===== config.mk =====
export PLATFORM = asap7
export DESIGN_NAME = reset_sequencer
export DESIGN_NICKNAME = d
export VERILOG_FILES = /design/src/rtl/reset_seq_pkg.sv /design/src/rtl/reset_debounce.sv /design/src/rtl/reset_sequencer.sv
export SDC_FILE = /design/constraint.sdc
export NUM_CORES = 1
export LEC_CHECK = 0
export ABC_CLOCK_PERIOD_IN_PS = 240
export BUFFER_PORTS_ARGS = -buffer_cell BUFx2_ASAP7_75t_R
export CORE_ASPECT_RATIO = 1.5
export CORE_MARGIN = 1
export CORE_UTILIZATION = 30
export CORNER = TC
export DETAILED_ROUTE_END_ITERATION = 7
export HOLD_SLACK_MARGIN = 5.0
export SYNTH_ARGS = -nofsm -noshare
export SYNTH_HDL_FRONTEND = slang
export SYNTH_HIERARCHICAL = 1
export SYNTH_MINIMUM_KEEP_SIZE = 0
export SYNTH_SLANG_ARGS = --single-unit

===== constraint.sdc =====
# times in ps, capacitances in fF
create_clock -name sysClk_i -period 240 [get_ports sysClk_i]
set_input_delay 0 -clock sysClk_i [delete_from_list [all_inputs] [get_ports sysClk_i]]
set_output_delay 0 -clock sysClk_i [all_outputs]
set_load 1 [all_outputs]

===== src/rtl/reset_seq_pkg.sv =====
// Shared types and defaults for the reset sequencer: FSM states, reset-cause codes,
// counter widths and default timing parameters.
package reset_seq_pkg;

  localparam int unsigned DEBOUNCE_CYCLES_DEF = 20000;
  localparam int unsigned HOLD_CYCLES_DEF     = 16;
  localparam int unsigned STAGGER_CYCLES_DEF  = 8;

  localparam int unsigned CNT_W   = 16;
  localparam int unsigned CAUSE_W = 3;
  localparam int unsigned CNT_LIMIT = 65536;

  typedef enum logic [1:0] {
    ST_HOLD       = 2'd0,
    ST_REL_PERIPH = 2'd1,
    ST_RUN        = 2'd2
  } seq_state_e;

  typedef enum logic [CAUSE_W-1:0] {
    CAUSE_POR  = 3'b001,
    CAUSE_EXT  = 3'b010,
    CAUSE_WDOG = 3'b011,
    CAUSE_SW   = 3'b100
  } rst_cause_e;

endpackage


===== src/rtl/reset_debounce.sv =====
// Two-flop synchronizer plus debouncer for the active-low board reset button.
// The output level changes only after the synchronized input has differed for DEBOUNCE_CYCLES edges.
module reset_debounce
  import reset_seq_pkg::*;
#(
  parameter int unsigned DEBOUNCE_CYCLES = DEBOUNCE_CYCLES_DEF
) (
  input  logic clk,
  input  logic rst_n,
  input  logic btn_n_i,
  output logic btn_level_o
);

  localparam int unsigned DB_W = (DEBOUNCE_CYCLES > 1) ? $clog2(DEBOUNCE_CYCLES) : 1;

  logic            sync1_q, sync1_d;
  logic            sync2_q, sync2_d;
  logic            level_q, level_d;
  logic [DB_W-1:0] cnt_q,   cnt_d;

  always_ff @(posedge clk) begin
    if (!rst_n) begin
      sync1_q <= 1'b1;
      sync2_q <= 1'b1;
      level_q <= 1'b1;
      cnt_q   <= '0;
    end else begin
      sync1_q <= sync1_d;
      sync2_q <= sync2_d;
      level_q <= level_d;
      cnt_q   <= cnt_d;
    end
  end

  // Any cycle where the synchronized level agrees with the debounced one restarts the count.
  always_comb begin
    sync1_d = btn_n_i;
    sync2_d = sync1_q;
    level_d = level_q;
    cnt_d   = '0;
    if (sync2_q != level_q) begin
      if (cnt_q == DB_W'(DEBOUNCE_CYCLES - 1)) begin
        level_d = sync2_q;
        cnt_d   = '0;
      end else begin
        cnt_d = cnt_q + DB_W'(1);
      end
    end
  end

  assign btn_level_o = level_q;

endmodule


===== src/rtl/reset_sequencer.sv =====
// Reset sequencer: merges button, watchdog and software reset requests, holds both resets,
// then releases the peripheral reset followed by the CPU reset, and records the reset cause.
module reset_sequencer
  import reset_seq_pkg::*;
#(
  parameter int unsigned DEBOUNCE_CYCLES = DEBOUNCE_CYCLES_DEF,
  parameter int unsigned HOLD_CYCLES     = HOLD_CYCLES_DEF,
  parameter int unsigned STAGGER_CYCLES  = STAGGER_CYCLES_DEF
) (
  input  logic               sysClk_i,
  input  logic               RESETn_i,
  input  logic               extRstn_i,
  input  logic               wdogRst_i,
  input  logic               swRst_i,
  output logic               periphRstn_o,
  output logic               cpuRstn_o,
  output logic [CAUSE_W-1:0] rstCause_o,
  output logic               rstActive_o
);

  if (HOLD_CYCLES < 1 || HOLD_CYCLES >= CNT_LIMIT) begin : g_bad_hold
    $error("HOLD_CYCLES must be in 1..65535");
  end
  if (STAGGER_CYCLES < 1 || STAGGER_CYCLES >= CNT_LIMIT) begin : g_bad_stagger
    $error("STAGGER_CYCLES must be in 1..65535");
  end
  if (DEBOUNCE_CYCLES < 1) begin : g_bad_debounce
    $error("DEBOUNCE_CYCLES must be >= 1");
  end

  logic             btn_level;
  logic             ext_req_c;
  logic             any_req_c;

  seq_state_e       state_q, state_d;
  logic [CNT_W-1:0] cnt_q,   cnt_d;
  rst_cause_e       cause_q, cause_d;
  logic             periph_q, periph_d;
  logic             cpu_q,    cpu_d;
  logic             active_q, active_d;

  reset_debounce #(
    .DEBOUNCE_CYCLES (DEBOUNCE_CYCLES)
  ) u_debounce (
    .clk         (sysClk_i),
    .rst_n       (RESETn_i),
    .btn_n_i     (extRstn_i),
    .btn_level_o (btn_level)
  );

  assign ext_req_c = ~btn_level;
  assign any_req_c = ext_req_c | wdogRst_i | swRst_i;

  always_ff @(posedge sysClk_i) begin
    if (!RESETn_i) begin
      state_q  <= ST_HOLD;
      cnt_q    <= '0;
      cause_q  <= CAUSE_POR;
      periph_q <= 1'b0;
      cpu_q    <= 1'b0;
      active_q <= 1'b1;
    end else begin
      state_q  <= state_d;
      cnt_q    <= cnt_d;
      cause_q  <= cause_d;
      periph_q <= periph_d;
      cpu_q    <= cpu_d;
      active_q <= active_d;
    end
  end

  // One shared counter times the hold window, then the peripheral-to-CPU stagger.
  always_comb begin
    state_d = state_q;
    cnt_d   = cnt_q;
    cause_d = cause_q;
    if (any_req_c) begin
      state_d = ST_HOLD;
      cnt_d   = '0;
      if (ext_req_c)      cause_d = CAUSE_EXT;
      else if (wdogRst_i) cause_d = CAUSE_WDOG;
      else                cause_d = CAUSE_SW;
    end else begin
      case (state_q)
        ST_HOLD: begin
          if (cnt_q == CNT_W'(HOLD_CYCLES - 1)) begin
            state_d = ST_REL_PERIPH;
            cnt_d   = '0;
          end else begin
            cnt_d = cnt_q + CNT_W'(1);
          end
        end
        ST_REL_PERIPH: begin
          if (cnt_q == CNT_W'(STAGGER_CYCLES - 1)) begin
            state_d = ST_RUN;
            cnt_d   = '0;
          end else begin
            cnt_d = cnt_q + CNT_W'(1);
          end
        end
        ST_RUN: cnt_d = '0;
        default: begin
          state_d = ST_HOLD;
          cnt_d   = '0;
        end
      endcase
    end
  end

  // Outputs are decoded from the next state so they change on the same edge as the state.
  always_comb begin
    periph_d = 1'b0;
    cpu_d    = 1'b0;
    case (state_d)
      ST_REL_PERIPH: periph_d = 1'b1;
      ST_RUN: begin
        periph_d = 1'b1;
        cpu_d    = 1'b1;
      end
      default: ;
    endcase
    active_d = ~cpu_d;
  end

  assign periphRstn_o = periph_q;
  assign cpuRstn_o    = cpu_q;
  assign rstCause_o   = cause_q;
  assign rstActive_o  = active_q;

endmodule


Word-level counts from Yosys, hierarchy flattened
Index checks and enable logic that the tools add are counted.
{"block": "op_classes", "add_sub_neg": 2, "mux": 11, "eq_ne": 8, "n_reduce_logical": 5, "n_bitwise": 6}
{"operator": "16-bit 2-to-1 mux", "count": 2}
{"operator": "16-bit one-hot mux with 2 select lines", "count": 1}
{"operator": "16-bit by 1-bit adder with 16-bit output (second input constant)", "count": 1}
{"operator": "16-bit by 3-bit equality test with 1-bit output (second input constant)", "count": 1}
{"operator": "16-bit by 4-bit equality test with 1-bit output (second input constant)", "count": 1}
{"operator": "15-bit by 1-bit adder with 15-bit output (second input constant)", "count": 1}
{"operator": "15-bit equality test (second input constant)", "count": 1}
{"operator": "2-bit 2-to-1 mux", "count": 3}
{"operator": "3-bit 2-to-1 mux", "count": 2}
{"operator": "2-bit one-hot mux with 3 select lines", "count": 1}
{"operator": "2-bit by 1-bit equality test with 1-bit output (second input constant)", "count": 2}
{"operator": "2-bit equality test (second input constant)", "count": 2}
{"operator": "1-bit inverter", "count": 4}
{"operator": "2-bit OR reduction", "count": 2}
{"operator": "3-bit OR reduction", "count": 1}
{"operator": "2-bit zero test", "count": 1}
{"operator": "1-bit 2-to-1 mux", "count": 2}
{"operator": "1-bit bitwise OR", "count": 2}
{"operator": "2-bit AND reduction", "count": 1}
{"operator": "1-bit inequality test", "count": 1}
{"block": "word_totals", "word_cells": 42, "regBits": 42, "out_inout_bits": 6}

Logic depth before layout (Yosys ltp)
Gate-level depths: netlist of the first run.
{"block": "logic_depth", "ltp_word": 7, "depth_mapped": 6, "mapped_depth_nobuf": 5}

Cells and area by module
The synthesis of the first run kept the hierarchy.
{"mod": "reset_sequencer", "n_inst": 1, "area_each_um2": 15.294, "cells_each": 112}
{"mod": "reset_debounce", "n_inst": 1, "area_each_um2": 11.577, "cells_each": 79}

Worst setup path after synthesis of the first run
No wires, ideal clock.
{"block": "synth_timing", "path_type": "register to register", "from": "register u_debounce.cnt_q[0]", "to": "register u_debounce.cnt_q[12]", "required_time_ps": 225.7, "path_stages_with_launch": 6, "synth_period_minus_slack_ps": 247.8, "arrival_ps": 233.5, "slack_ps": -7.8, "path_cell_list": "DFFHQNx1 > OR5x1 > BUFx6f > OR3x2 > XOR2x2 > AND2x4"}
{"block": "synth_between", "elab_chain_cells": 2, "word_cells_on_any_way": 3, "cone_classes": "1 x add/sub; 1 x eq/ne; 1 x reduce/logical"}
{"element": "start, declared", "line": "reset_debounce.sv:19", "text": "logic [DB_W-1:0] cnt_q, cnt_d;"}
{"element": "start signal, assigned", "line": "reset_debounce.sv:31", "text": "cnt_q <= cnt_d;"}
{"element": "branches (longest 2 deep; another with 15-bit by 1-bit adder with 15-bit output)"}
Several ways; the timed one is not identified.
A chain may end at the register's enable or synchronous reset.

Final worst setup path of the first run
{"block": "layout_timing", "from": "register u_debounce.cnt_q[3]", "to": "register u_debounce.cnt_q[11]"}
Same word-level chain as after synthesis.

==> results of run 1 <==
[cell usage after synthesis (5+ instances only)]
cell	instances	area share (%)
OR3x1	15	4.9
AND2x4	5	2.7
INVx1	17	2.8
AND2x2	9	2.9
AND3x2	10	3.8
NAND2x1	15	4.9
AO21x1	5	1.6
XOR2x2	7	4.2
DFFHQNx1	41	44
OAI21x1	10	4.3
OR4x1	7	2.7
AND3x1	9	2.9
[final cells by class]
class,instances,area (um2),area share [%]
Inverter,17,0.744,2.14
Sequential cell,41,12.0,34.4
Timing Repair Buffer,56,4.72,13.6
Clock buffer,6,0.948,2.73
Multi-Input combinational cell,128,13.7,39.6
Clock inverter,2,0.175,0.504
Tap cell,84,2.45,7.05
[layer usage]
layer / routed length, um / vias up / share of wire (%)
M7: 0 / - / 0
M1: - / 779 / -
M2: 166 / 981 / 39
M3: 241 / 33 / 56
M5: 9 / 0 / 2.1
M6: 0 / 0 / 0
M4: 13 / 11 / 3.0
[worst max-delay path: cells and delay by family, from the launching register on]
| family | cells | cell delay (ps) |
|---|---|---|
| AND/OR/NAND/NOR | 4 | 148 |
| flip-flops | 1 | 56 |
| buffers and inverters | 1 | 30 |
[power by group through the flow]
stage	registers (W)	logic, W	clock network [W]
2_1_floorplan	0.000212	0.00000906	0
3_3_place_gp	0.000212	0.0000131	0
3_5_place_dp	0.000212	0.0000131	0
4_1_cts	0.000203	0.0000163	0.000160
5_1_grt	0.000203	0.0000172	0.000166
6_report	0.000203	0.0000163	0.000158
[timing repair]
action,4_1_cts,5_1_grt
setup buffers,2,3
pin swaps,4,9
endpoints found under the setup margin,4,14
hold buffers,12,0
endpoints found under the hold margin,13,0
resized for setup,0,2
[cell usage in the layout (no fill, tap or decap), types with 2 or more instances in the layout]
master    count
AND2x2        9
AND2x4        5
AND3x1        9
AND3x2       10
AND4x1        4
AND5x1        2
AO21x1        5
AOI21x1       2
BUFx2        22
BUFx3        31
BUFx4         5
BUFx6f        2
DFFHQNx1     41
INVx1        17
NAND2x1      15
NOR2x1        4
NOR3x1        2
OA211x2       4
OA21x2        3
OAI21x1      10
OR2x2         3
OR3x1        15
OR4x1         7
OR5x1         4
XNOR2x2       2
XOR2x2        7
[cell families after synthesis]
group / after synthesis / share of synthesized area [%]
compound gates: 25 / 10.4
xor+xnor: 9 / 5.37
buf+inv: 22 / 4.99
flops: 41 / 44.5
simple gates: 94 / 34.8
[through the flow]
step	std cells	cell area (um2)	setup WS, ps	total power, W
final	334	34.7	-5.72	0.000377
after global routing	334	34.7	-12.8	0.000386
after CTS	331	34.3	-6.33	0.000379
after detailed placement	309	32.1	-9.55	0.000225
after global placement	309	32.1	-7.26	0.000225
after floorplan	191	26.9	-7.33	0.000221
[how the worst max path moves through the flow]
stage,start,endpoint,slack (ps),cells past startpoint
after floorplan,u_debounce/cnt_q[0],u_debounce/cnt_q[12],-7,5
after global placement,u_debounce/cnt_q[4],u_debounce/cnt_q[8],-7,5
after detailed placement,u_debounce/cnt_q[4],u_debounce/cnt_q[11],-10,5
after CTS,u_debounce/cnt_q[2],u_debounce/cnt_q[11],-6,5
after global routing,u_debounce/cnt_q[3],u_debounce/cnt_q[11],-13,5
final,u_debounce/cnt_q[3],u_debounce/cnt_q[11],-6,5
==> run_results.csv, run 1 <==
group,metric,value,unit
sta,setup-tns-final,-9.11,ps
worst_setup_path,critPathRequiredTime,286,ps
grt,grt_max_degree,15,
routing,drt-initial-drc-count,18,
synthesis,syn_nets,196,
layout,regMostFlops,"cnt_q",
synthesis,yosysUniqueCellTypes,30,
grt,grt_use_m4,1.27,%
power_and_ir_drop,switchingPower,0.0000827,W
floorplan,die_area,132,um2
floorplan,dieWidth,9.73,um
job,cap_violations,0,
floorplan,num_io_pins,11,
hold_path,whs_endpoint,"rstCause_o[1]",
sta,hold_violations,0,
placed_design,portBuffers,10,
power_and_ir_drop,total_leakage_power,35.5,nW
power_and_ir_drop,clock_power_share,41.9,%
sta,tightestPinTransition,53.5,ps
synthesis,syn_inst,191,
grt,grt_overflow_total,0,
worst_setup_path,slowest_delay,66,ps
worst_setup_path,crit_type,"flip-flop to flip-flop",
worst_setup_path,critPathLaunchType,"flip-flop",
layout,fin_nets,254,
synthesis,ys_warn_count,33,
cts,htree_num_levels,2,
sta,max-slew-margin-rel,83.3,%
power_and_ir_drop,combPwrFrac,4.3,%
grt,grtUsagem3,9.79,%
synthesis,netlist_area,26.9,um2
worst_setup_path,path_max_fanout,5,
routing,firstDrtPassIters,2,
layout,area_growth_syn_to_layout,29.3,%
routing,wl_per_cell,1.29,um
grt,track_usage,4.17,%
placed_design,dp.final_hpwl,322,um
layout,fillers,421,
placed_design,globalplace.congestion,0.558,
cts,path_clk_slew,27,ps
status,violations,"negative setup slack",
floorplan,rows,42,
cts,cts_tree,"done",
cts,worstSkewPairLatency,57,ps
worst_setup_path,ff2ff_setup_slack,-6,ps
sta,slew_viol_final,0,
sta,worst_slack,-5.72,ps
status,status,"finished with violations",
power_and_ir_drop,vdd_ir_drop_max,0.00376,V
hold_path,hold_path.class,"input pin to flip-flop",
cts,cts.sinks,41,
floorplan,coreArea,87.0,um2
synthesis,ys_ff_latch,41,
sta,finalCritPeriodShare,102,%
synthesis,seq_area_frac_synth,44.5,%
hold_path,min_from,"swRst_i",
worst_setup_path,end_kind,"flip-flop",
worst_setup_path,arrival,292,ps
worst_setup_path,r2r-start,"u_debounce/cnt_q[3]",
synthesis,synth_area_per_cell,0.141,um2
power_and_ir_drop,p_int,0.000295,W
sta,worst_clock_skew,3.66,ps
sta,whs,9.50,ps
cts,cts_root_buffer,"BUFx4",
grt,grt_pass1_vias,1796,
worst_setup_path,regToRegEndpoint,"u_debounce/cnt_q[11]",
floorplan,start_util,30.9,%
worst_setup_path,crit_chain,"OR5x1, BUFx3, OR4x1, NAND2x1, AND3x2",
sta,setup_viol,3,
sta,fmax,4.07,GHz
grt,m2_usage,7.63,%
sta,finalCriticalPeriod,246,ps
grt,busiest_layer,"M3",
routing,routed-via-count,1804,
cts,clockBufferDepth,2,
layout,utilization,40.0,%
grt,grt_pass1_wl,723,um
synthesis,async_reset_ff_share,0,%
power_and_ir_drop,pwr-share-seq,53.8,%
hold_path,holdPathStages,5,
routing,via_per_inst,5.40,
worst_setup_path,critPathSlowestCell,"OR5x1",
sta,rsz0062_at_grt,"true",
layout,n_antenna_cell,0,
synthesis,synthFlopType,"DFFHQNx1",
floorplan,die_y,13.6,um
routing,drc,0,
cts,cts_buffers,5,
worst_setup_path,r2r_cells,5,
power_and_ir_drop,power_density,10900,mW/mm2
layout,largest_reg_flops,16,
routing,totalWireLength,430,um
routing,final_antenna_net_count,0,
layout,drive_gt1_share,44.8,%
power_and_ir_drop,switching_share,21.9,%
Note: power is estimated with default switching activity, not from simulation.
==> inputs of run 2 (changes only) <==
GPL_TIMING_DRIVEN = 0   (was unset)
REMOVE_ABC_BUFFERS = 1   (was unset)
==> run 2 against run 1 <==
The flow still finishes with violations (negative setup slack). Power increased by 0.16%. Global-route usage decreased by 0.097 points. Cell area shrank 2.1%. Register-to-register slack better by 4 ps. Setup slack improved by 4.1 ps. Sequential power barely moved. Largest power group unchanged. Clock-buffer cell count grew 1. Clock skew up 0.15 ps. Fmax increased by 1.7%.
==> run_results.csv, run 2 (same netlist as run 1, synthesis figures left out) <==
group,metric,value,unit
status,status,"finished with violations",
status,violations,"negative setup slack",
layout,most-common-layout-cells,"DFFHQNx1, BUFx3, BUFx2",
cts,htree_num_levels,2,
routing,drt-initial-drc-count,30,
routing,totalWireLength,428,um
sta,max-slew-margin-rel,81.2,%
worst_setup_path,arrival,286,ps
layout,fillers,414,
layout,multi_input_area,13.8,um2
routing,routed-via-count,1780,
sta,finalCritPeriodShare,101,%
cts,cts_buffers,5,
floorplan,coreArea,87.0,um2
grt,grt_pass1_wl,717,um
worst_setup_path,critPathRequiredTime,284,ps
sta,slew_viol_final,0,
power_and_ir_drop,p_total,0.000378,W
grt,grt_overflow_total,0,
cts,clockBufferDepth,2,
layout,n_antenna_cell,0,
cts,cts.sinks,41,
sta,whs,6.78,ps
routing,wl_per_cell,1.32,um
power_and_ir_drop,total_leakage_power,33.8,nW
floorplan,rows,42,
sta,rsz0062_at_grt,"true",
job,cap_violations,0,
layout,regMostFlops,"cnt_q",
cts,path_clk_slew,26,ps
worst_setup_path,end_kind,"flip-flop",
cts,cts_root_buffer,"BUFx4",
worst_setup_path,crit_type,"flip-flop to flip-flop",
floorplan,die_y,13.6,um
cts,cts_tree,"done",
routing,firstDrtPassIters,2,
worst_setup_path,crit_start,"u_debounce/cnt_q[2]",
grt,grt_pass1_vias,1741,
worst_setup_path,r2r-start,"u_debounce/cnt_q[2]",
routing,drc,0,
sta,worst_slack,-1.59,ps
layout,largest_reg_flops,16,
hold_path,hold_path.class,"input pin to flip-flop",
floorplan,die_area,132,um2
placed_design,dp.final_hpwl,277,um
placed_design,placed_area,29.5,um2
layout,drive_gt1_share,44.4,%
layout,layout.cells.non_filler,325,
layout,fin_area,34.0,um2
floorplan,start_util,30.9,%
layout,area_growth_syn_to_layout,26.5,%
sta,worst_clock_skew,3.81,ps
sta,hold_violations,0,
floorplan,dieWidth,9.73,um
floorplan,num_io_pins,11,
placed_design,pre_cts_ws,-48.5,ps
sta,setup_viol,2,
layout,fin_nets,245,
sta,fmax,4.14,GHz
hold_path,min_from,"swRst_i",
placed_design,dp.cells,280,
routing,final_antenna_net_count,0,
routing,via_per_inst,5.48,
cts,worstSkewPairLatency,57,ps
placed_design,globalplace.congestion,0.531,
worst_setup_path,critPathLaunchType,"flip-flop",
placed_design,portBuffers,10,
sta,tightestPinTransition,60.3,ps
power_and_ir_drop,vdd_ir_drop_max,0.00386,V
grt,track_usage,4.07,%
layout,final_common_cell,"DFFHQNx1",
sta,finalCriticalPeriod,242,ps
power_and_ir_drop,power_density,11100,mW/mm2
layout,ff_latch_area,12.0,um2
grt,grt_max_degree,15,
worst_setup_path,path_max_fanout,5,
[run 2: cell type report]
class	count	area share [%]
Clock buffer	7	3.13
Clock inverter	1	0.214
Inverter	17	2.19
Sequential cell	41	35.2
Multi-Input combinational cell	128	40.6
Timing Repair Buffer	47	11.5
Tap cell	84	7.20
[run 2: where the power goes]
group,switching (W),internal (W)
registers,0.000000775,0.000202
clock network,0.0000697,0.0000884
logic,0.00000767,0.00000901
total,0.0000782,0.000300
[run 2: final timing paths]
kind	end	slack [ps]	cells past startpoint
min	rstActive_o	7	5
min reg2reg	cnt_q[14]	56	1
max	u_debounce/cnt_q[8]	-2	5
max reg2reg	u_debounce/cnt_q[8]	-2	5
[run 2: timing repair]
item | CTS | global route
hold buffers | 12 | 0
setup endpoints to repair | 19 | 9
setup buffers | 18 | 7
gates resized for setup | 7 | 0
pin swaps | 2 | 6
hold endpoints to repair | 12 | 0
[run 2: critical path: stages (launching register included)]
cell and delay, ps:
DFFHQNx1 58, OR5x2 66, BUFx6f 25, OR4x1 37, NAND2x1 13, AND3x2 29
[run 2: through the flow]
stage	setup TNS (ps)	utilization, %
after floorplan	-135	-
after global placement	-418	33.9
after detailed placement	-441	33.9
after CTS	-5.27	38.4
after global routing	-9.67	39.1
final	-3.18	39.1
[run 2: per-layer routing]
| metal | vias to the layer above | global-route usage [%] | routed length (um) |
|---|---|---|---|
| M7 | - | 0 | 0 |
| M6 | 0 | 0 | 0 |
| M5 | 0 | 1.09 | 9 |
| M4 | 13 | 1.33 | 14 |
| M3 | 37 | 10.2 | 248 |
| M2 | 969 | 6.86 | 156 |
| M1 | 761 | - | - |
==> inputs of run 3 (changes only) <==
MAX_ROUTING_LAYER = M5   (was unset)
==> run 3 against run 2 <==
Critical path depth did not move. Power increased by 0.11%. Largest cell class unchanged. Highest routed layer unchanged. Critical endpoint unchanged. The run still ends with negative setup slack unresolved. Register-to-register slack is essentially flat. Non-clock buffer count stayed put.
==> run_results.csv, run 3 (same netlist as run 1, synthesis figures left out) <==
group,metric,value,unit
cts,cts.sinks,41,
worst_setup_path,end_kind,"flip-flop",
routing,routed-via-count,1779,
layout,ff_latch_area,12.0,um2
layout,fin_area,34.0,um2
cts,worstSkewPairLatency,57,ps
worst_setup_path,r2r_cells,5,
worst_setup_path,regToRegEndpoint,"u_debounce/cnt_q[8]",
layout,utilization,39.1,%
job,cap_violations,0,
routing,wl_per_cell,1.31,um
sta,rsz0062_at_grt,"true",
grt,grt_pass1_wl,717,um
hold_path,whs_endpoint,"rstActive_o",
worst_setup_path,crit_chain,"OR5x2, BUFx6f, OR4x1, NAND2x1, AND3x2",
cts,cts_tree,"done",
layout,multi_input_area,13.8,um2
placed_design,dp.cells,280,
grt,grt_overflow_total,0,
routing,firstDrtPassIters,2,
layout,n_antenna_cell,0,
layout,area_growth_syn_to_layout,26.5,%
sta,max-slew-margin-rel,81.1,%
layout,final_common_cell,"DFFHQNx1",
worst_setup_path,slowest_delay,66,ps
sta,worst_slack,-1.43,ps
layout,layout.cells.non_filler,325,
routing,drt-initial-drc-count,27,
routing,via_per_inst,5.47,
cts,cts_root_buffer,"BUFx4",
status,violations,"negative setup slack",
cts,path_clk_slew,26,ps
routing,final_antenna_net_count,0,
cts,clockBufferDepth,2,
placed_design,globalplace.congestion,0.537,
grt,grt_max_degree,15,
sta,fmax,4.14,GHz
grt,track_usage,5.31,%
worst_setup_path,critPathRequiredTime,284,ps
power_and_ir_drop,p_total,0.000378,W
floorplan,num_io_pins,11,
cts,cts_buffers,5,
placed_design,dp.final_hpwl,277,um
floorplan,dieWidth,9.73,um
layout,drive_gt1_share,44.4,%
worst_setup_path,path_max_fanout,5,
sta,tightestPinTransition,60.3,ps
worst_setup_path,cp_num_buf_inv,1,
placed_design,portBuffers,10,
worst_setup_path,critPathLaunchType,"flip-flop",
routing,drc,0,
sta,finalCritPeriodShare,101,%
status,status,"finished with violations",
layout,regMostFlops,"cnt_q",
layout,most-common-layout-cells,"DFFHQNx1, BUFx3, BUFx2",
hold_path,holdPathStages,5,
floorplan,die_area,132,um2
sta,setup_viol,2,
floorplan,start_util,30.9,%
layout,largest_reg_flops,16,
power_and_ir_drop,vdd_ir_drop_max,0.00387,V
hold_path,min_from,"swRst_i",
placed_design,placed_area,29.5,um2
hold_path,hold_path.class,"input pin to flip-flop",
floorplan,coreArea,87.0,um2
layout,fillers,414,
worst_setup_path,critPathSlowestCell,"OR5x2",
sta,worst_clock_skew,3.92,ps
sta,hold_violations,0,
worst_setup_path,crit_type,"flip-flop to flip-flop",
sta,slew_viol_final,0,
floorplan,rows,42,
layout,fin_nets,245,
routing,totalWireLength,427,um
worst_setup_path,r2r-start,"u_debounce/cnt_q[2]",
power_and_ir_drop,power_density,11100,mW/mm2
grt,grt_pass1_vias,1742,
worst_setup_path,ff2ff_setup_slack,-1,ps
floorplan,die_y,13.6,um
worst_setup_path,cp_top_family,"simple AND/OR/NAND/NOR gates",
cts,htree_num_levels,2,
sta,finalCriticalPeriod,241,ps
power_and_ir_drop,total_leakage_power,33.8,nW
worst_setup_path,arrival,286,ps
[run 3: worst max path at each step]
stage                                   start                   end  slack [ps]  cells past startpoint
after detailed placement  u_debounce/cnt_q[0]  u_debounce/cnt_q[13]         -49                      4
after global placement    u_debounce/cnt_q[0]  u_debounce/cnt_q[13]         -47                      4
final                     u_debounce/cnt_q[2]   u_debounce/cnt_q[8]          -1                      5
after global routing      u_debounce/cnt_q[1]  u_debounce/cnt_q[12]          -5                      4
after floorplan           u_debounce/cnt_q[0]  u_debounce/cnt_q[13]         -28                      4
after CTS                 u_debounce/cnt_q[4]   u_debounce/cnt_q[8]          -3                      5
[run 3: cell type report]
cell class	count	share of cell area, %
multi-input combinational	128	40.6
sequential	41	35.2
timing repair buffer	47	11.5
tap	84	7.20
clock buffer	7	3.13
inverter	17	2.19
clock inverter	1	0.214
[run 3: where the power goes]
group | total (W) | internal [W] | leakage [nW] | switching, W
Clock | 0.000159 | 0.0000884 | 1.53 | 0.0000702
Combinational | 0.0000167 | 0.00000901 | 23.2 | 0.00000766
Sequential | 0.000203 | 0.000202 | 9.03 | 0.000000777
Total | 0.000378 | 0.000300 | 33.8 | 0.0000786
[run 3: worst min-delay path: stages]
cell and delay, ps:
BUFx2 15, BUFx2 20, INVx1 13, AND2x2 24, OAI21x1 8
[run 3: routing by layer]
metal,wire length [um],track usage [%]
M2,156,6.83
M3,245,10.1
M4,14,1.36
M5,10,1.12
M6,0,-
M7,0,-
[run 3: through the flow]
step                setup TNS, ps  hold slack [ps]  worst slack, ps
global route                -9.60             6.92            -4.80
global placement             -419             20.8            -47.0
CTS                         -5.34             5.42            -3.30
finish                      -2.74             6.97            -1.43
floorplan                    -135            -5.29            -27.7
detailed placement           -441             20.4            -48.5
[run 3: what timing repair did]
action                     in CTS  in global routing
hold buffers                   12                  0
resized for setup               7                  0
gates cloned                    0                  0
setup endpoints to repair      19                  9
pin swaps                       2                  6
setup buffers                  18                  7
hold endpoints to repair       12                  0
